### src/rtl/axi4l_pkg.sv
`default_nettype none
// ============================================================================
// Module      : axi4l_pkg
// Description : Shared types and constants for the register-file write arbiter.
// Revision    : 1.0 - initial release
// ============================================================================
package axi4l_pkg;

    localparam int RF_SRC_W_MAX = 4;
    localparam int SRC_AXI      = 0;

    typedef logic [RF_SRC_W_MAX-1:0] rf_src_t;

    typedef enum logic [0:0] {
        ST_IDLE   = 1'b0,
        ST_LOCKED = 1'b1
    } state_e;

    function automatic int src_width(input int num_hw);
        return $clog2(num_hw + 1);
    endfunction

endpackage
`default_nettype wire

### src/rtl/rr_arbiter.sv
`default_nettype none
// ============================================================================
// Module      : rr_arbiter
// Description : Combinational round-robin one-hot picker, search from ptr_i.
// Revision    : 1.0 - initial release
// ============================================================================
module rr_arbiter #(
    parameter int N     = 2,
    parameter int PTR_W = 1
) (
    input  logic [N-1:0]     req_i,
    input  logic [PTR_W-1:0] ptr_i,
    input  logic             en_i,
    output logic [N-1:0]     gnt_o
);

    localparam logic [PTR_W:0] c_N = (PTR_W + 1)'(N);

    logic             w_found;
    logic [PTR_W:0]   w_sum;
    logic [PTR_W-1:0] w_idx;

    always_comb begin
        gnt_o   = '0;
        w_found = 1'b0;
        w_sum   = '0;
        w_idx   = '0;
        for (int i = 0; i < N; i++) begin
            // Wrap modulo N without a divider: ptr_i < N and i < N.
            w_sum = {1'b0, ptr_i} + (PTR_W + 1)'(i);
            if (w_sum >= c_N) begin
                w_sum = w_sum - c_N;
            end
            w_idx = w_sum[PTR_W-1:0];
            if (en_i && !w_found && req_i[w_idx]) begin
                gnt_o[w_idx] = 1'b1;
                w_found      = 1'b1;
            end
        end
    end

endmodule
`default_nettype wire

### src/rtl/s_axi4l_rf_wr_arbiter.sv
`default_nettype none
// ============================================================================
// Module      : s_axi4l_rf_wr_arbiter
// Description : Shares the register-file write port between the AXI write
//               strobe (always wins) and NUM_HW round-robin/lockable requesters.
// Revision    : 1.0 - initial release
// ============================================================================
module s_axi4l_rf_wr_arbiter
    import axi4l_pkg::*;
#(
    parameter int ADDR_WIDTH = 4,
    parameter int DATA_WIDTH = 32,
    parameter int NUM_HW     = 2,
    parameter int LOCK_MAX   = 16
) (
    input  logic                             i_axi_clock,
    input  logic                             i_axi_aresetn,
    input  logic [ADDR_WIDTH-1:0]            i_axi_waddr,
    input  logic [DATA_WIDTH-1:0]            i_axi_wdata,
    input  logic                             i_axi_wvalid,
    input  logic [NUM_HW-1:0]                i_hw_req,
    input  logic [NUM_HW-1:0]                i_hw_lock,
    input  logic [NUM_HW*ADDR_WIDTH-1:0]     i_hw_addr,
    input  logic [NUM_HW*DATA_WIDTH-1:0]     i_hw_data,
    output logic [NUM_HW-1:0]                o_hw_gnt,
    output logic [ADDR_WIDTH-1:0]            o_rf_waddr,
    output logic [DATA_WIDTH-1:0]            o_rf_wdata,
    output logic                             o_rf_wvalid,
    output logic [$clog2(NUM_HW+1)-1:0]      o_rf_src,
    output logic                             o_lock_timeout
);

    localparam int SRC_W = src_width(NUM_HW);
    localparam int IDX_W = (NUM_HW > 1) ? $clog2(NUM_HW) : 1;
    localparam int CNT_W = $clog2(LOCK_MAX);
    localparam logic [CNT_W-1:0] c_CNT_MAX = CNT_W'(LOCK_MAX - 1);

    state_e                  state_q, state_d;
    logic [IDX_W-1:0]        rr_q, rr_d;
    logic [IDX_W-1:0]        owner_q, owner_d;
    logic [CNT_W-1:0]        cnt_q, cnt_d;

    logic [ADDR_WIDTH-1:0]   rf_waddr_q;
    logic [DATA_WIDTH-1:0]   rf_wdata_q;
    logic                    rf_wvalid_q;
    logic [SRC_W-1:0]        rf_src_q;

    logic [NUM_HW-1:0]       w_owner_mask;
    logic [NUM_HW-1:0]       w_arb_req;
    logic                    w_arb_en;
    logic [NUM_HW-1:0]       w_gnt;
    logic                    w_gnt_any;
    logic [IDX_W-1:0]        w_gnt_idx;
    logic [IDX_W-1:0]        w_gnt_next;
    logic [IDX_W-1:0]        w_owner_next;
    logic                    w_timeout;

    // While locked, only the owner is visible to the arbiter.
    assign w_owner_mask = NUM_HW'(1) << owner_q;
    assign w_arb_req    = (state_q == ST_LOCKED) ? (i_hw_req & w_owner_mask) : i_hw_req;
    assign w_arb_en     = !i_axi_wvalid && i_axi_aresetn;
    assign w_gnt_any    = |w_gnt;

    rr_arbiter #(
        .N     (NUM_HW),
        .PTR_W (IDX_W)
    ) u_rr_arbiter (
        .req_i (w_arb_req),
        .ptr_i (rr_q),
        .en_i  (w_arb_en),
        .gnt_o (w_gnt)
    );

    always_comb begin
        w_gnt_idx = '0;
        for (int k = 0; k < NUM_HW; k++) begin
            if (w_gnt[k]) begin
                w_gnt_idx = IDX_W'(k);
            end
        end
    end

    if (NUM_HW == 1) begin : g_rr_single
        assign w_gnt_next   = '0;
        assign w_owner_next = '0;
    end else begin : g_rr_multi
        assign w_gnt_next   = (w_gnt_idx == IDX_W'(NUM_HW - 1)) ? '0 : w_gnt_idx + 1'b1;
        assign w_owner_next = (owner_q   == IDX_W'(NUM_HW - 1)) ? '0 : owner_q + 1'b1;
    end

    always_ff @(posedge i_axi_clock or negedge i_axi_aresetn) begin
        if (!i_axi_aresetn) begin
            state_q <= ST_IDLE;
            rr_q    <= '0;
            owner_q <= '0;
            cnt_q   <= '0;
        end else begin
            state_q <= state_d;
            rr_q    <= rr_d;
            owner_q <= owner_d;
            cnt_q   <= cnt_d;
        end
    end

    always_comb begin
        state_d = state_q;
        rr_d    = rr_q;
        owner_d = owner_q;
        cnt_d   = cnt_q;
        case (state_q)
            ST_IDLE: begin
                if (w_gnt_any) begin
                    rr_d = w_gnt_next;
                    if (i_hw_lock[w_gnt_idx]) begin
                        state_d = ST_LOCKED;
                        owner_d = w_gnt_idx;
                        cnt_d   = '0;
                    end
                end
            end
            ST_LOCKED: begin
                if (cnt_q != c_CNT_MAX) begin
                    cnt_d = cnt_q + 1'b1;
                end
                // A grant in the timeout cycle is still honoured; only the lock ends.
                if (w_timeout || !i_hw_req[owner_q] ||
                    (w_gnt_any && !i_hw_lock[owner_q])) begin
                    state_d = ST_IDLE;
                    rr_d    = w_owner_next;
                    cnt_d   = '0;
                end
            end
            default: begin
                state_d = ST_IDLE;
            end
        endcase
    end

    always_comb begin
        o_hw_gnt  = w_gnt;
        w_timeout = (state_q == ST_LOCKED) && (cnt_q == c_CNT_MAX);
    end

    assign o_lock_timeout = w_timeout;

    always_ff @(posedge i_axi_clock or negedge i_axi_aresetn) begin
        if (!i_axi_aresetn) begin
            rf_wvalid_q <= 1'b0;
            rf_waddr_q  <= '0;
            rf_wdata_q  <= '0;
            rf_src_q    <= '0;
        end else begin
            rf_wvalid_q <= i_axi_wvalid || w_gnt_any;
            if (i_axi_wvalid) begin
                rf_waddr_q <= i_axi_waddr;
                rf_wdata_q <= i_axi_wdata;
                rf_src_q   <= SRC_W'(SRC_AXI);
            end else if (w_gnt_any) begin
                rf_waddr_q <= i_hw_addr[w_gnt_idx*ADDR_WIDTH +: ADDR_WIDTH];
                rf_wdata_q <= i_hw_data[w_gnt_idx*DATA_WIDTH +: DATA_WIDTH];
                rf_src_q   <= SRC_W'(w_gnt_idx) + SRC_W'(1);
            end
        end
    end

    assign o_rf_wvalid = rf_wvalid_q;
    assign o_rf_waddr  = rf_waddr_q;
    assign o_rf_wdata  = rf_wdata_q;
    assign o_rf_src    = rf_src_q;

endmodule
`default_nettype wire

### config.mk
export PLATFORM = asap7
export DESIGN_NAME = s_axi4l_rf_wr_arbiter
export DESIGN_NICKNAME = d
export VERILOG_FILES = /design/src/rtl/axi4l_pkg.sv /design/src/rtl/rr_arbiter.sv /design/src/rtl/s_axi4l_rf_wr_arbiter.sv
export SDC_FILE = /design/constraint.sdc
export NUM_CORES = 1
export LEC_CHECK = 0
export BUFFER_PORTS_ARGS = -buffer_cell BUFx2_ASAP7_75t_R
export CELL_PAD_IN_SITES_DETAIL_PLACEMENT = 0
export CELL_PAD_IN_SITES_GLOBAL_PLACEMENT = 2
export CORE_MARGIN = 1
export CORE_UTILIZATION = 31
export CORNER = TC
export CTS_BUF_LIST = BUFx8_ASAP7_75t_R
export DETAILED_ROUTE_END_ITERATION = 10
export PLACE_DENSITY = 0.86
export SETUP_SLACK_MARGIN = 5.0
export SLEW_MARGIN = 10
export SYNTH_ARGS = -nofsm -noshare
export SYNTH_HDL_FRONTEND = slang
export SYNTH_SLANG_ARGS = --single-unit
### constraint.sdc
# times in ps, capacitances in fF
create_clock -name i_axi_clock -period 360 [get_ports i_axi_clock]
set_input_delay 90 -clock i_axi_clock [delete_from_list [all_inputs] [get_ports i_axi_clock]]
set_output_delay 90 -clock i_axi_clock [all_outputs]
set_load 10 [all_outputs]
== Word-level counts from Yosys, hierarchy flattened ==
Cells that the tools add are included.
Operators by class
  add/sub/neg operators: 7
  $lt $le $gt $ge: 8
  eq/ne operators: 6
  shifts and indexed selects: 3
  multiplexer cells: 41
  bitwise logic cells: 3
  reductions and logical operators: 20
Operators with widths (number)
  $mux 32: 2
  $shiftx 64x7->32: 1
  $mux 4: 6
  $mux 1: 23
  $mux 2: 5
  $logic_and 1x1->1: 8
  $lt 1x2->1 const B: 4
  $pmux 4 s2: 1
  $shiftx 8x4->4: 1
  $reduce_and 3->1: 2
  $add 1x1->2 const B: 2
  $add 4x1->4 const B: 1
  $eq 4x4->1 const B: 1
  $logic_not 1->1: 4
  $ne 2x2->1 const B: 2
  $ne 4x4->1 const B: 1
  $pmux 1 s2: 2
  $logic_or 1x1->1: 3
  $ne 3x1->1 const B: 1
  $add 1x1->1 const B: 2
  $and 2x2->2: 1
  $demux 1 s1: 2
  $ge 1x1->1 const B: 2
  $ge 1x2->1 const B: 1
  other kinds (9): 10
Word-level totals
  flip-flop bits (word level): 46
  output and inout bits: 42
  logic and storage cells: 96

== Depth between registers and ports, before layout ==
Gate-level depths: netlist of run 1.
  depth in word-level cells: 17
  gate-level depth with buffers: 8
  depth with buffers taken out: 5

== Hierarchy ==
From an unflattened synthesis of run 1, not the netlist that was laid out.
Second synthesis, totals
  cells, all modules: 317
  area total of the unflattened synthesis: 43.638 µm²
Modules (own cells, without submodules)
  s_axi4l_rf_wr_arbiter: instances 1, cells each 313, area an instance 43.288 µm², sequential area each 17.438 µm²
  rr_arbiter: instances 1, cells each 4, area an instance 0.350 µm², sequential area each 0.000 µm²

== Worst setup path before layout of run 1 ==
Ideal clock, no wire load.
  path kind: input to output
  start: in i_hw_req[0]
  end: out o_hw_gnt[1]
  data arrival time: 240.6 ps
  data required time: 270.0 ps
  setup slack: 29.4 ps
  stages on the path: 6
  path buffers: 2
  cells stage by stage: OA21x2 AOI221x1 NAND2x1 BUFx6f INVx1 BUFx2
On the way
  word-level cells in the longest chain between the ends: 10
  elaborated cells on any way between the ends: 14
  classes of those cells: mux: 8; bitwise: 2; reduce/logical: 4
Ends and longest elaborated chain
  start, declared: line s_axi4l_rf_wr_arbiter.sv:21  | input logic [NUM_HW-1:0] i_hw_req,
  $and 2x2->2: line s_axi4l_rf_wr_arbiter.sv:60  | assign w_arb_req = (state_q == ST_LOCKED) ? (i_hw_req & w_owner_mask) : i_hw_req;
  $mux 2 *: line s_axi4l_rf_wr_arbiter.sv:60
  $mux 1 (not written as such) (2 in a row): line rr_arbiter.sv:35  | if (en_i && !w_found && req_i[w_idx]) begin
  $logic_and 1x1->1: line rr_arbiter.sv:35
  $mux 1: line rr_arbiter.sv:35
  $logic_not 1->1: line rr_arbiter.sv:35
  $logic_and 1x1->1 (2 in a row): line rr_arbiter.sv:35
  $mux 2 *: line rr_arbiter.sv:35
  end, declared: line s_axi4l_rf_wr_arbiter.sv:25  | output logic [NUM_HW-1:0] o_hw_gnt,
Every way passes the cells marked *; elsewhere a longest branch is shown, timed or not. The select of a mux whose other input is x is not followed.

== Worst setup path after layout of run 1 ==
  start: reg state_q
  end: out o_hw_gnt[0]
On the way
  word-level cells in the longest chain between the ends: 9
  elaborated cells on any way between the ends: 13
  classes of those cells: mux: 8; bitwise: 1; reduce/logical: 4
Ends and longest elaborated chain
  start, declared: line s_axi4l_rf_wr_arbiter.sv:38  | state_e state_q, state_d;
  start signal, assigned: line s_axi4l_rf_wr_arbiter.sv:98  | state_q <= state_d;
  $mux 2 *: line s_axi4l_rf_wr_arbiter.sv:60
  $mux 1 (not written as such) (2 in a row): line rr_arbiter.sv:35
  $logic_and 1x1->1: line rr_arbiter.sv:35
  $mux 1: line rr_arbiter.sv:35
  $logic_not 1->1: line rr_arbiter.sv:35
  $logic_and 1x1->1 (2 in a row): line rr_arbiter.sv:35
  $mux 2 *: line rr_arbiter.sv:35
Marked as above.

==> qor.log, run 1 <==
INFO  drt            dr.pass1.iters=4
INFO  die            i_o_pin_cnt=157
INFO  pwr            power=509uW
INFO  sta            worst_slew_margin_rel=0.551
INFO  yosys          synth_compound_gate_area_share=0.312
INFO  sta            setup_ws=18.8ps
INFO  yosys          netlist_top_cells_area=DFFASRHQNx1_ASAP7_75t_R (38%), OA221x2_ASAP7_75t_R (18%), AND3x1_ASAP7_75t_R (7.4%)
INFO  grt            grt_overflow=0
INFO  drt            ant_nets=0
INFO  pwr            p_leak=0.0413uW
INFO  cells_and_area multi_input_comb_area=23.3um2
INFO  yosys          register_bit_count_reported_by_yosys=46
INFO  run_status     run_status=completed
INFO  cells_and_area drive_above_1_share=0.458
INFO  sta            hold_viol_final=0
INFO  drt            routed_wl=1.18mm
INFO  die            rows=44
INFO  placement      place_area=59.8um2
INFO  cells_and_area postLayoutCellArea=61.3um2
INFO  clock_tree     clock_sinks=46
INFO  placement      place.detailed.hpwl=872um
INFO  critical_path  kind_of_end_point_of_the_critical_path=output pin
INFO  cells_and_area area.sequential=17.4um2
INFO  placement      io_buffer_count=156
INFO  yosys          synth_top_cell_by_area=DFFASRHQNx1_ASAP7_75t_R
INFO  yosys          synth_fa_ha_area_frac=0
INFO  yosys          postSynthAreaPerCell=0.146um2
INFO  critical_path  timing.critical_path.from_type=register
INFO  drt            drt_drc_violations_left=0
INFO  yosys          synth_largest_type_area_fraction=0.378
INFO  cells_and_area area_growth=32.6%
INFO  pwr            share_seq_of_total_power=0.326
INFO  pwr            power.share.switching=0.417
INFO  drt            first_iter_violations=63
INFO  flow_run       maxCapViolCount=0
INFO  yosys          ys_types=34
INFO  sta            worst_clock_skew=2.56ps
INFO  critical_path  slowest_delay=60ps
INFO  clock_tree     post_cts_resized=0
INFO  critical_path  crit_slowest_cell=DFFASRHQNx1_ASAP7_75t_R
INFO  yosys          synth-xor-area-share=0.00347
INFO  critical_path  worstPathMaxFanout=7
INFO  grt            grt_first_pass_wirelength=1.81mm
INFO  clock_tree     cts_tree=done
INFO  clock_tree     cts_buffers=5
INFO  hold_path      worst_hold_path_type=register to register
INFO  pwr            intPower=297uW
INFO  cells_and_area final_net_count=623
INFO  critical_path  critical_path.n_buffers_inverters=3
INFO  pwr            cellPowerDensity=8310nW/um2
INFO  die            die_w=14.2um
INFO  yosys          synth_top_flop_cell=DFFASRHQNx1_ASAP7_75t_R
INFO  yosys          synth-seq-area-share=0.378
INFO  sta            worst_pin_slew=144ps
INFO  clock_tree     cts_max_path_buffers=2
INFO  yosys          post_synth_inst_count=317
INFO  drt            avgViaCountPerCell=6.54
INFO  clock_tree     clkSlewWorstSetupHoldPaths=17ps
INFO  clock_tree     cts_root_buf=BUFx8_ASAP7_75t_R
INFO  critical_path  cp.arrival=251ps
INFO  pwr            power.ir.vdd_worst=2130uV
INFO  sta            fin_tns_setup=0ps
INFO  critical_path  critical_path_class=register to output pin
INFO  sta            report.final.slew_viol_count=0
INFO  pwr            net-switching-power=212uW
INFO  pwr            comb_power_share=0.478
INFO  sta            layout_min_cycle_time=341ps
INFO  placement      place_congestion=0.536
INFO  yosys          synth_simple_gate_area_frac=0.188
INFO  sta            worst_hold_slack=57.6ps
INFO  cells_and_area antennaDiodeCount=0
INFO  sta            maxClockFrequency=2930MHz
INFO  placement      post-place-ws=18.7ps
INFO  die            floorplan.initialDensity=0.320
INFO  yosys          ys_async_sr_fraction=1.00
INFO  critical_path  cpLargestDelayFamily=buffers and inverters
INFO  critical_path  crit_chain=BUFx6f > INVx2 > AO211x2 > AND3x1 > BUFx2
INFO  yosys          synth_most_common_cell=INVx1_ASAP7_75t_R
INFO  critical_path  worstPathRequired=270ps
INFO  drt            wl_per_instance=1.98um
INFO  grt            grt_max_degree=48
INFO  grt            global_route.usage.total=0.0713
INFO  sta            unrepaired_setup_endpoints_after_global_routing=false
INFO  yosys          synth_comb_area_leader=compound AO/OA/AOI/OAI gates
INFO  sta            final-setup-viol-count=0
INFO  drt            via_count=3902
INFO  clock_tree     h-tree-depth=2
INFO  die            die_height=14.2um
INFO  yosys          ys_top_cells_by_count=INVx1_ASAP7_75t_R (47), DFFASRHQNx1_ASAP7_75t_R (46), AND3x1_ASAP7_75t_R (39), OR3x1_ASAP7_75t_R (39), AO21x1_ASAP7_75t_R (38)
INFO  pwr            p_clk_frac=0.196
INFO  clock_tree     worstSkewPairLatency=49ps
INFO  grt            number_of_global_route_vias_before_repair=3799
INFO  cells_and_area fillCellCount=780
INFO  yosys          netlist_area=46.2um2
INFO  yosys          synth_warnings=1
INFO  sta            share_of_the_cycle_needed_by_the_critical_path_after_routing=0.948
INFO  die            floorplan.core_area=144um2
INFO  die            floorplan.die_area=202um2
per-stage QoR:
| stage | util | std cells |
|---|---|---|
| 2_1_floorplan | - | 362 |
| 3_3_place_gp | 0.415 | 586 |
| 3_5_place_dp | 0.415 | 586 |
| 4_1_cts | 0.424 | 597 |
| 5_1_grt | 0.424 | 597 |
| 6_report | 0.424 | 597 |
final timing paths:
check	start	to	slack [ps]	cells after the start
setup / recovery	state_q	o_hw_gnt[0]	19	5
min in group asynchronous	i_axi_aresetn	o_rf_wdata[27]	80	2
setup reg to reg	owner_q	o_rf_wdata[15]	52	8
hold reg to reg	o_rf_src[1]	o_rf_src[1]	58	1
max in group asynchronous	i_axi_aresetn	o_rf_wdata[8]	246	2
hold / removal	o_rf_src[1]	o_rf_src[1]	58	1
power by group through the flow:
stage	Combinational, uW	Sequential, uW	Clock [uW]
after global placement	236	171	0
after global routing	253	167	107
after floorplan	200	165	0
after CTS	244	166	103
after detailed placement	237	171	0
final	243	166	99.8
flip-flops by register name (all words and copies together) (netlist names):
| register | count |
|---|---|
| o_rf_wdata | 32 |
| o_rf_wvalid | 1 |
| rr_q | 1 |
| cnt_q | 4 |
| state_q | 1 |
| o_rf_waddr | 4 |
| o_rf_src | 2 |
| owner_q | 1 |
cell type report:
class	instances	area share
multi-input combinational	190	0.380
sequential	46	0.285
timing repair buffer	171	0.209
tap	88	0.0419
inverter	48	0.0348
tie	46	0.0328
clock buffer	5	0.0143
clock inverter	3	0.00262
logic make-up after synthesis:
family,after synthesis
AND/OR/NAND/NOR,96
AO/OA/AOI/OAI,93
buffers and inverters,80
flip-flops,46
XOR/XNOR,1
other,1
metal layers:
layer,GRT usage,vias up,wire (um)
M7,0,-,0
M1,-,1470,-
M4,0.0269,100,126
M5,0.0310,2,84
M3,0.139,275,536
M2,0.152,2055,437
M6,0,0,0
what timing repair did:
item                       CTS  global route
setup buffers                3             0
hold endpoints to repair     0             0
setup endpoints to repair    2             0
hold buffers                 0             0
worst register-to-register path, delay by kind of cell, from the launching register on:
kind                   cells  stage delay (ps)
AOI/OAI and AO/OA          2               59
and+or+nand+nor            2               65
buffers and inverters      4              100
DFF                        1               67
layout by cell type (no fill, tap or decap):
cell	Yosys	routed
OA21x2_ASAP7_75t_R	3	3
OA221x2_ASAP7_75t_R	36	36
AND2x4_ASAP7_75t_R	2	2
NAND3x1_ASAP7_75t_R	1	1
OA22x2_ASAP7_75t_R	2	2
AO32x1_ASAP7_75t_R	1	1
AND2x2_ASAP7_75t_R	2	2
OR4x1_ASAP7_75t_R	3	3
OR2x2_ASAP7_75t_R	3	3
BUFx6f_ASAP7_75t_R	9	2
INVx2_ASAP7_75t_R	1	2
AO21x2_ASAP7_75t_R	1	1
INVx3_ASAP7_75t_R	0	1
OR2x4_ASAP7_75t_R	1	1
TIEHIx1_ASAP7_75t_R	1	46
AOI22x1_ASAP7_75t_R	1	1
BUFx3_ASAP7_75t_R	6	13
AND4x1_ASAP7_75t_R	1	1
AOI21x1_ASAP7_75t_R	1	1
DFFASRHQNx1_ASAP7_75t_R	46	46
OAI21x1_ASAP7_75t_R	6	6
AOI221x1_ASAP7_75t_R	1	1
INVx1_ASAP7_75t_R	47	48
OR3x1_ASAP7_75t_R	39	39
NOR2x1_ASAP7_75t_R	2	2
AND3x1_ASAP7_75t_R	39	39
BUFx2_ASAP7_75t_R	11	156
AO21x1_ASAP7_75t_R	38	38
AO211x2_ASAP7_75t_R	3	3
NAND2x1_ASAP7_75t_R	2	2
XNOR2x2_ASAP7_75t_R	1	1
OR5x1_ASAP7_75t_R	1	1
BUFx8_ASAP7_75t_R	0	5
Note: power is estimated with default switching activity, not from simulation.
==> run 2, diff against run 1 <==
--- a/config.mk
+++ b/config.mk
@@ -9,7 +9,7 @@
 export CELL_PAD_IN_SITES_DETAIL_PLACEMENT = 0
 export CELL_PAD_IN_SITES_GLOBAL_PLACEMENT = 2
 export CORE_MARGIN = 1
-export CORE_UTILIZATION = 31
+export CORE_UTILIZATION = 30
 export CORNER = TC
 export CTS_BUF_LIST = BUFx8_ASAP7_75t_R
 export DETAILED_ROUTE_END_ITERATION = 10
@@ -18,4 +18,6 @@
 export SLEW_MARGIN = 10
 export SYNTH_ARGS = -nofsm -noshare
 export SYNTH_HDL_FRONTEND = slang
+export SYNTH_HIERARCHICAL = 1
+export SYNTH_MINIMUM_KEEP_SIZE = 0
 export SYNTH_SLANG_ARGS = --single-unit
==> run 2 against run 1 <==
Against the previous run: sequential share of layout area grew 0.51 points; via count down 4.6%; non-clock buffer count is 4 lower; cell area decreased by 1.8%; utilization shrank 0.18 points; combinational power is 2% higher; sequential power rose by 7%; routed wire length shrank 2.4%; clock power rose by 7%; cell count grew 1.0%; die area decreased by 2.0%; critical path depth is the same.
==> qor.log, run 2 <==
INFO  yosys          synth_largest_type_area_fraction=0.400
INFO  run_status     run_status=completed
INFO  cells_and_area area_growth=37.9%
INFO  clock_tree     cts_tree=done
INFO  sta            hold_viol_final=0
INFO  yosys          ys_async_sr_fraction=1.00
INFO  cells_and_area area.sequential=17.4um2
INFO  drt            first_iter_violations=113
INFO  critical_path  rr_startpoint=owner_q
INFO  cells_and_area layout.cells.most_common=BUFx2_ASAP7_75t_R
INFO  grt            number_of_global_route_vias_before_repair=3710
INFO  die            die_height=14.1um
INFO  placement      place_congestion=0.539
INFO  cells_and_area fillCellCount=767
INFO  clock_tree     postCtsHoldBufs=0
INFO  yosys          postSynthAreaPerCell=0.138um2
INFO  sta            share_of_the_cycle_needed_by_the_critical_path_after_routing=0.949
INFO  cells_and_area final_net_count=629
INFO  critical_path  slowest_delay=66ps
INFO  cells_and_area drive_above_1_share=0.489
INFO  die            floorplan.die_area=198um2
INFO  pwr            p_leak=0.0408uW
INFO  hold_path      hold_start=o_rf_wdata[3]
INFO  grt            grt_first_pass_wirelength=1.77mm
INFO  sta            final-setup-viol-count=0
INFO  yosys          ys_top_cells_by_count=INVx1_ASAP7_75t_R (68), DFFASRHQNx1_ASAP7_75t_R (46), OA22x2_ASAP7_75t_R (36), NOR2x1_ASAP7_75t_R (27), OA21x2_ASAP7_75t_R (25)
INFO  placement      place.detailed.hpwl=876um
INFO  drt            drt_drc_violations_left=0
INFO  clock_tree     worstSkewPairLatency=49ps
INFO  pwr            power.share.switching=0.417
INFO  pwr            share_seq_of_total_power=0.332
INFO  drt            avgViaCountPerCell=6.17
INFO  hold_path      worst_hold_path_type=register to register
INFO  pwr            p_clk_frac=0.202
INFO  sta            worst_pin_slew=176ps
INFO  pwr            net-switching-power=222uW
INFO  yosys          netlist_area=43.6um2
INFO  yosys          register_bit_count_reported_by_yosys=46
INFO  sta            unrepaired_setup_endpoints_after_global_routing=false
INFO  flow_run       maxCapViolCount=0
INFO  clock_tree     cts_buffers=5
INFO  yosys          netlist_top_cells_area=DFFASRHQNx1_ASAP7_75t_R (40%), OA22x2_ASAP7_75t_R (12%), INVx1_ASAP7_75t_R (6.8%)
INFO  yosys          post_synth_inst_count=317
INFO  cells_and_area multi_input_comb_area=21.3um2
INFO  critical_path  critical_path_class=register to output pin
INFO  grt            grt_max_degree=56
INFO  sta            worst_clock_skew=2.89ps
INFO  sta            fin_tns_setup=0ps
INFO  critical_path  crit_slowest_cell=DFFASRHQNx1_ASAP7_75t_R
INFO  grt            global_route.usage.total=0.0702
INFO  pwr            intPower=311uW
INFO  die            i_o_pin_cnt=157
INFO  sta            worst_hold_slack=56.8ps
INFO  critical_path  timing.critical_path.from_type=register
INFO  clock_tree     cts_root_buf=BUFx8_ASAP7_75t_R
INFO  clock_tree     clock_sinks=46
INFO  drt            via_count=3722
INFO  die            die_w=14.1um
INFO  die            floorplan.initialDensity=0.306
INFO  cells_and_area post_layout_nonfiller_instances=603
INFO  cells_and_area antennaDiodeCount=0
INFO  sta            layout_min_cycle_time=342ps
INFO  die            rows=44
INFO  critical_path  kind_of_end_point_of_the_critical_path=output pin
INFO  yosys          synth-seq-area-share=0.400
INFO  sta            maxClockFrequency=2930MHz
INFO  yosys          synth_top_flop_cell=DFFASRHQNx1_ASAP7_75t_R
INFO  clock_tree     cts_max_path_buffers=2
INFO  critical_path  worstPathMaxFanout=9
INFO  placement      numPlacedInstances=593
INFO  pwr            comb_power_share=0.466
INFO  critical_path  crit_chain=INVx1 > OA21x2 > NAND2x1 > AND3x4 > BUFx3
INFO  drt            ant_nets=0
INFO  drt            dr.pass1.iters=4
INFO  sta            report.final.slew_viol_count=0
INFO  pwr            cellPowerDensity=8850nW/um2
INFO  grt            grt_overflow=0
INFO  critical_path  worstPathRequired=270ps
INFO  critical_path  cp.arrival=252ps
INFO  sta            worst_slew_margin_rel=0.449
INFO  cells_and_area largest_reg_flops=32
INFO  die            floorplan.core_area=142um2
INFO  critical_path  worstSetupStartpoint=owner_q
INFO  clock_tree     h-tree-depth=2
INFO  yosys          ys_types=29
INFO  drt            wl_per_instance=1.92um
INFO  drt            routed_wl=1.16mm
INFO  yosys          synth_warnings=33
INFO  placement      io_buffer_count=156
INFO  yosys          synth_top_cell_by_area=DFFASRHQNx1_ASAP7_75t_R
INFO  yosys          synth_most_common_cell=INVx1_ASAP7_75t_R
INFO  cells_and_area layout.cells.most_common_list=BUFx2_ASAP7_75t_R (154), INVx1_ASAP7_75t_R (68), DFFASRHQNx1_ASAP7_75t_R (46), TIEHIx1_ASAP7_75t_R (46), OA22x2_ASAP7_75t_R (36)
INFO  pwr            power.ir.vdd_worst=1910uV
INFO  clock_tree     clkSlewWorstSetupHoldPaths=17ps
-- run 2: metal layers --
| metal | GRT usage | vias to the layer above | wire [um] |
|---|---|---|---|
| M1 | - | 1428 | - |
| M2 | 0.150 | 1956 | 430 |
| M3 | 0.136 | 236 | 516 |
| M4 | 0.0265 | 102 | 111 |
| M5 | 0.0325 | 0 | 97 |
| M6 | 0 | 0 | 0 |
| M7 | 0 | - | 0 |
-- run 2: cell type report --
cell class                      count  share of cell area
Sequential cell                    46               0.290
Multi-Input combinational cell    178               0.355
Tap cell                           88              0.0426
Timing Repair Buffer              167               0.207
Clock inverter                      2             0.00170
Tie cell                           46              0.0334
Clock buffer                        6              0.0174
Inverter                           70              0.0528
-- run 2: timing repair --
action | 4_1_cts | 5_1_grt
setup buffers | 1 | 1
endpoints found under the setup margin | 2 | 2
pin swaps | 0 | 1
gates cloned | 0 | 0
resized for setup | 1 | 1
-- run 2: final timing paths --
check	endpoint	slack [ps]	depth (start not counted)
setup / recovery	o_hw_gnt[0]	18	5
hold reg to reg	o_rf_wdata[3]	57	1
hold / removal	o_rf_wdata[3]	57	1
min in group asynchronous	o_rf_src[0]	87	2
setup reg to reg	o_rf_wdata[3]	41	8
max in group asynchronous	o_rf_waddr[3]	239	2
-- run 2: worst max-delay path: cells and delay by family (launching register included) --
| family | cells | cell delay, ps |
|---|---|---|
| flops | 1 | 66 |
| buf+inv | 2 | 54 |
| simple gates | 2 | 52 |
| compound gates | 1 | 29 |
-- run 2: cells by family after synthesis --
logic type,after synthesis,synth area share
compound gates,115,0.354
flops,46,0.400
buf+inv,92,0.114
other cells,1,0.00100
simple gates,63,0.132
-- run 2: per-stage QoR --
step	power, uW	worst slack, ps	cell area [um2]	util
floorplan	368	-10.0	46.2	-
global placement	424	11.9	58.8	0.413
detailed placement	426	6.85	58.8	0.413
CTS	536	6.59	60.1	0.422
global route	552	7.92	60.2	0.423
finish	532	18.3	60.2	0.423
-- run 2: power by group through the flow --
stage	clock network [uW]	registers (uW)	logic (uW)
finish	107	177	248
global route	115	179	258
CTS	110	177	249
global placement	0	181	243
floorplan	0	178	190
detailed placement	0	181	244
==> run 3, diff against run 2 <==
--- a/config.mk
+++ b/config.mk
@@ -8,12 +8,12 @@
 export BUFFER_PORTS_ARGS = -buffer_cell BUFx2_ASAP7_75t_R
 export CELL_PAD_IN_SITES_DETAIL_PLACEMENT = 0
 export CELL_PAD_IN_SITES_GLOBAL_PLACEMENT = 2
-export CORE_MARGIN = 1
-export CORE_UTILIZATION = 30
+export CORE_MARGIN = 1.5
+export CORE_UTILIZATION = 27
 export CORNER = TC
 export CTS_BUF_LIST = BUFx8_ASAP7_75t_R
 export DETAILED_ROUTE_END_ITERATION = 10
-export PLACE_DENSITY = 0.86
+export PLACE_DENSITY = 0.82
 export SETUP_SLACK_MARGIN = 5.0
 export SLEW_MARGIN = 10
 export SYNTH_ARGS = -nofsm -noshare
==> constraint.sdc (replaced) <==
# times in ps, capacitances in fF
create_clock -name i_axi_clock -period 275 [get_ports i_axi_clock]
set_input_delay 68.75 -clock i_axi_clock [delete_from_list [all_inputs] [get_ports i_axi_clock]]
set_output_delay 68.75 -clock i_axi_clock [all_outputs]
set_load 10 [all_outputs]
==> run 3 against run 2 <==
Against the previous run: the run now ends with negative setup slack unresolved; cell count grew 7.1%; non-clock buffer count grew 36; clock power grew 31%; sequential share of layout area shrank 2.8 points; sequential power grew 28%; utilization grew 0.062 points; cell area grew 11%; first-iteration DRC count shrank 30%; via count grew 6.2%; combinational power grew 57%; sequential cell count is the same; critical path type unchanged.
==> qor.log, run 3 (synthesis results as in run 2) <==
INFO  sta            share_of_the_cycle_needed_by_the_critical_path_after_routing=1.12
INFO  cells_and_area layout.cells.most_common_list=BUFx2_ASAP7_75t_R (153), INVx1_ASAP7_75t_R (67), DFFASRHQNx1_ASAP7_75t_R (46), TIEHIx1_ASAP7_75t_R (46), OA22x2_ASAP7_75t_R (36)
INFO  critical_path  rr_startpoint=owner_q
INFO  clock_tree     h-tree-depth=2
INFO  critical_path  slowest_delay=66ps
INFO  die            rows=46
INFO  cells_and_area antennaDiodeCount=0
INFO  pwr            net-switching-power=314uW
INFO  sta            hold_viol_final=0
INFO  die            die_height=15.7um
INFO  pwr            comb_power_share=0.515
INFO  die            floorplan.core_area=158um2
INFO  critical_path  worst-r2r-cell-count=10
INFO  die            die_w=15.7um
INFO  drt            wl_m2=528um
INFO  drt            avgViaCountPerCell=6.12
INFO  drt            drt_drc_violations_left=0
INFO  clock_tree     cts_root_buf=BUFx8_ASAP7_75t_R
INFO  critical_path  cp.arrival=239ps
INFO  cells_and_area postLayoutCellArea=66.7um2
INFO  hold_path      hold_start=i_axi_wdata[29]
INFO  placement      place_area=60.3um2
INFO  pwr            share_seq_of_total_power=0.300
INFO  drt            m3_length=590um
INFO  cells_and_area drive_above_1_share=0.538
INFO  sta            maxClockFrequency=3250MHz
INFO  drt            via_count=3954
INFO  clock_tree     clock_sinks=46
INFO  sta            layout_min_cycle_time=307ps
INFO  cells_and_area area_growth=52.8%
INFO  sta            report.final.slew_viol_count=0
INFO  sta            worst_slew_margin_rel=0.379
INFO  sta            final-setup-viol-count=45
INFO  drt            wl_per_instance=2.10um
INFO  critical_path  critical_path_class=register to output pin
INFO  critical_path  crit_chain=INVx1 > OA21x2 > OA211x2 > BUFx6f
INFO  critical_path  reg2reg_to=o_rf_wdata[15]
INFO  clock_tree     clkSlewWorstSetupHoldPaths=20ps
INFO  run_status     run_status=finished, violations left
INFO  clock_tree     worstSkewPairLatency=51ps
INFO  critical_path  kind_of_end_point_of_the_critical_path=output pin
INFO  sta            worst_clock_skew=3.72ps
INFO  flow_run       maxCapViolCount=0
INFO  pwr            power.ir.vdd_worst=3110uV
INFO  drt            ant_nets=0
INFO  critical_path  cpLargestDelayFamily=compound AO/OA/AOI/OAI gates
INFO  critical_path  crit_end=o_hw_gnt[1]
INFO  clock_tree     cts_max_path_buffers=2
INFO  critical_path  timing.critical_path.from_type=register
INFO  grt            number_of_global_route_vias_before_repair=3843
INFO  pwr            p_clk_frac=0.185
INFO  critical_path  critical_path.n_buffers_inverters=2
INFO  cells_and_area layout.cells.most_common=BUFx2_ASAP7_75t_R
INFO  sta            unrepaired_setup_endpoints_after_global_routing=true
INFO  critical_path  worstPathMaxFanout=5
INFO  clock_tree     cts_tree=done
INFO  hold_path      worst_hold_path_type=input port to register
INFO  die            floorplan.initialDensity=0.277
INFO  cells_and_area share_of_the_core_filled_with_cells=0.423
INFO  pwr            p_leak=0.0540uW
INFO  drt            wl_m4=126um
INFO  drt            routed_wl=1.36mm
INFO  pwr            power.share.switching=0.415
INFO  grt            grt_max_degree=56
INFO  placement      io_buffer_count=156
INFO  pwr            cellPowerDensity=11400nW/um2
INFO  run_status     violations=negative setup slack
INFO  pwr            intPower=443uW
INFO  sta            worst_pin_slew=199ps
INFO  drt            first_iter_violations=79
INFO  die            i_o_pin_cnt=157
INFO  clock_tree     cts_buffers=5
INFO  placement      place.detailed.hpwl=1.00mm
INFO  critical_path  worstPathRequired=206ps
INFO  pwr            power=758uW
INFO  die            floorplan.die_area=247um2
INFO  cells_and_area final_net_count=668
INFO  sta            setup_ws=-32.3ps
INFO  critical_path  timing.reg2reg.setup_slack=-30ps
INFO  grt            grt_overflow=0
INFO  grt            grt_first_pass_wirelength=2.03mm
INFO  critical_path  worstSetupStartpoint=owner_q
INFO  grt            global_route.usage.total=0.0646
INFO  critical_path  critical_path_depth=4
INFO  drt            dr.pass1.iters=3
INFO  critical_path  crit_slowest_cell=DFFASRHQNx1_ASAP7_75t_R
INFO  placement      place_congestion=0.543
INFO  cells_and_area largest_reg_flops=32
[run 3: worst min path at each step]
stage / endpoint / slack, ps / cells past startpoint
after floorplan: cnt_q[0] / 48 / 0
after detailed placement: o_rf_wdata[30] / 57 / 1
after global placement: o_rf_wdata[30] / 57 / 1
final: o_rf_wdata[29] / 38 / 3
after CTS: o_rf_waddr[0] / 38 / 3
after global routing: o_rf_wdata[29] / 36 / 3
[run 3: worst register-to-register path, stage by stage, from the launching register on]
cell                     delay (ps)
DFFASRHQNx1_ASAP7_75t_R          66
INVx1_ASAP7_75t_R                16
OA21x2_ASAP7_75t_R               28
NAND2x1_ASAP7_75t_R              13
AND3x4_ASAP7_75t_R               32
BUFx6f_ASAP7_75t_R               22
NOR3x2_ASAP7_75t_R               19
BUFx6f_ASAP7_75t_R               35
INVx5_ASAP7_75t_R                11
OA22x2_ASAP7_75t_R               24
OA21x2_ASAP7_75t_R               21
[run 3: repair_timing]
action	CTS	global route
setup buffers	15	3
hold buffers	0	0
pin swaps	45	16
resized for setup	53	11
endpoints found under the setup margin	46	48
gates cloned	9	2
[run 3: cell type report]
type / count / area, um2
fill: 852 / 90.9
multi-input combinational: 178 / 21.7
timing repair buffer: 203 / 18.2
sequential: 46 / 17.4
inverter: 70 / 3.25
tap: 92 / 2.68
tie: 46 / 2.01
clock buffer: 5 / 0.875
timing repair inverter: 3 / 0.321
clock inverter: 3 / 0.248
[run 3: metal layers]
layer / part of all wire / GRT usage / up-vias
M7: 0 / 0 / -
M6: 0 / 0 / 0
M5: 0.082 / 0.0298 / 0
M4: 0.093 / 0.0273 / 92
M3: 0.43 / 0.122 / 248
M2: 0.39 / 0.137 / 2108
M1: - / - / 1506
[run 3: through the flow]
step	cells	setup TNS [ps]	hold slack (ps)	worst slack (ps)
final	646	-1109	38.2	-32.3
after floorplan	362	-2812	47.6	-73.8
after global placement	610	-1689	57.0	-48.2
after CTS	642	-1004	37.9	-31.7
after detailed placement	610	-1897	57.0	-55.4
after global routing	646	-1484	36.3	-38.7
[run 3: power groups by stage]
stage	sequential, uW	combinational [uW]	clock, uW
after floorplan	234	248	0
after global placement	231	348	0
after detailed placement	232	350	0
after CTS	228	385	144
after global routing	229	406	150
final	227	390	140
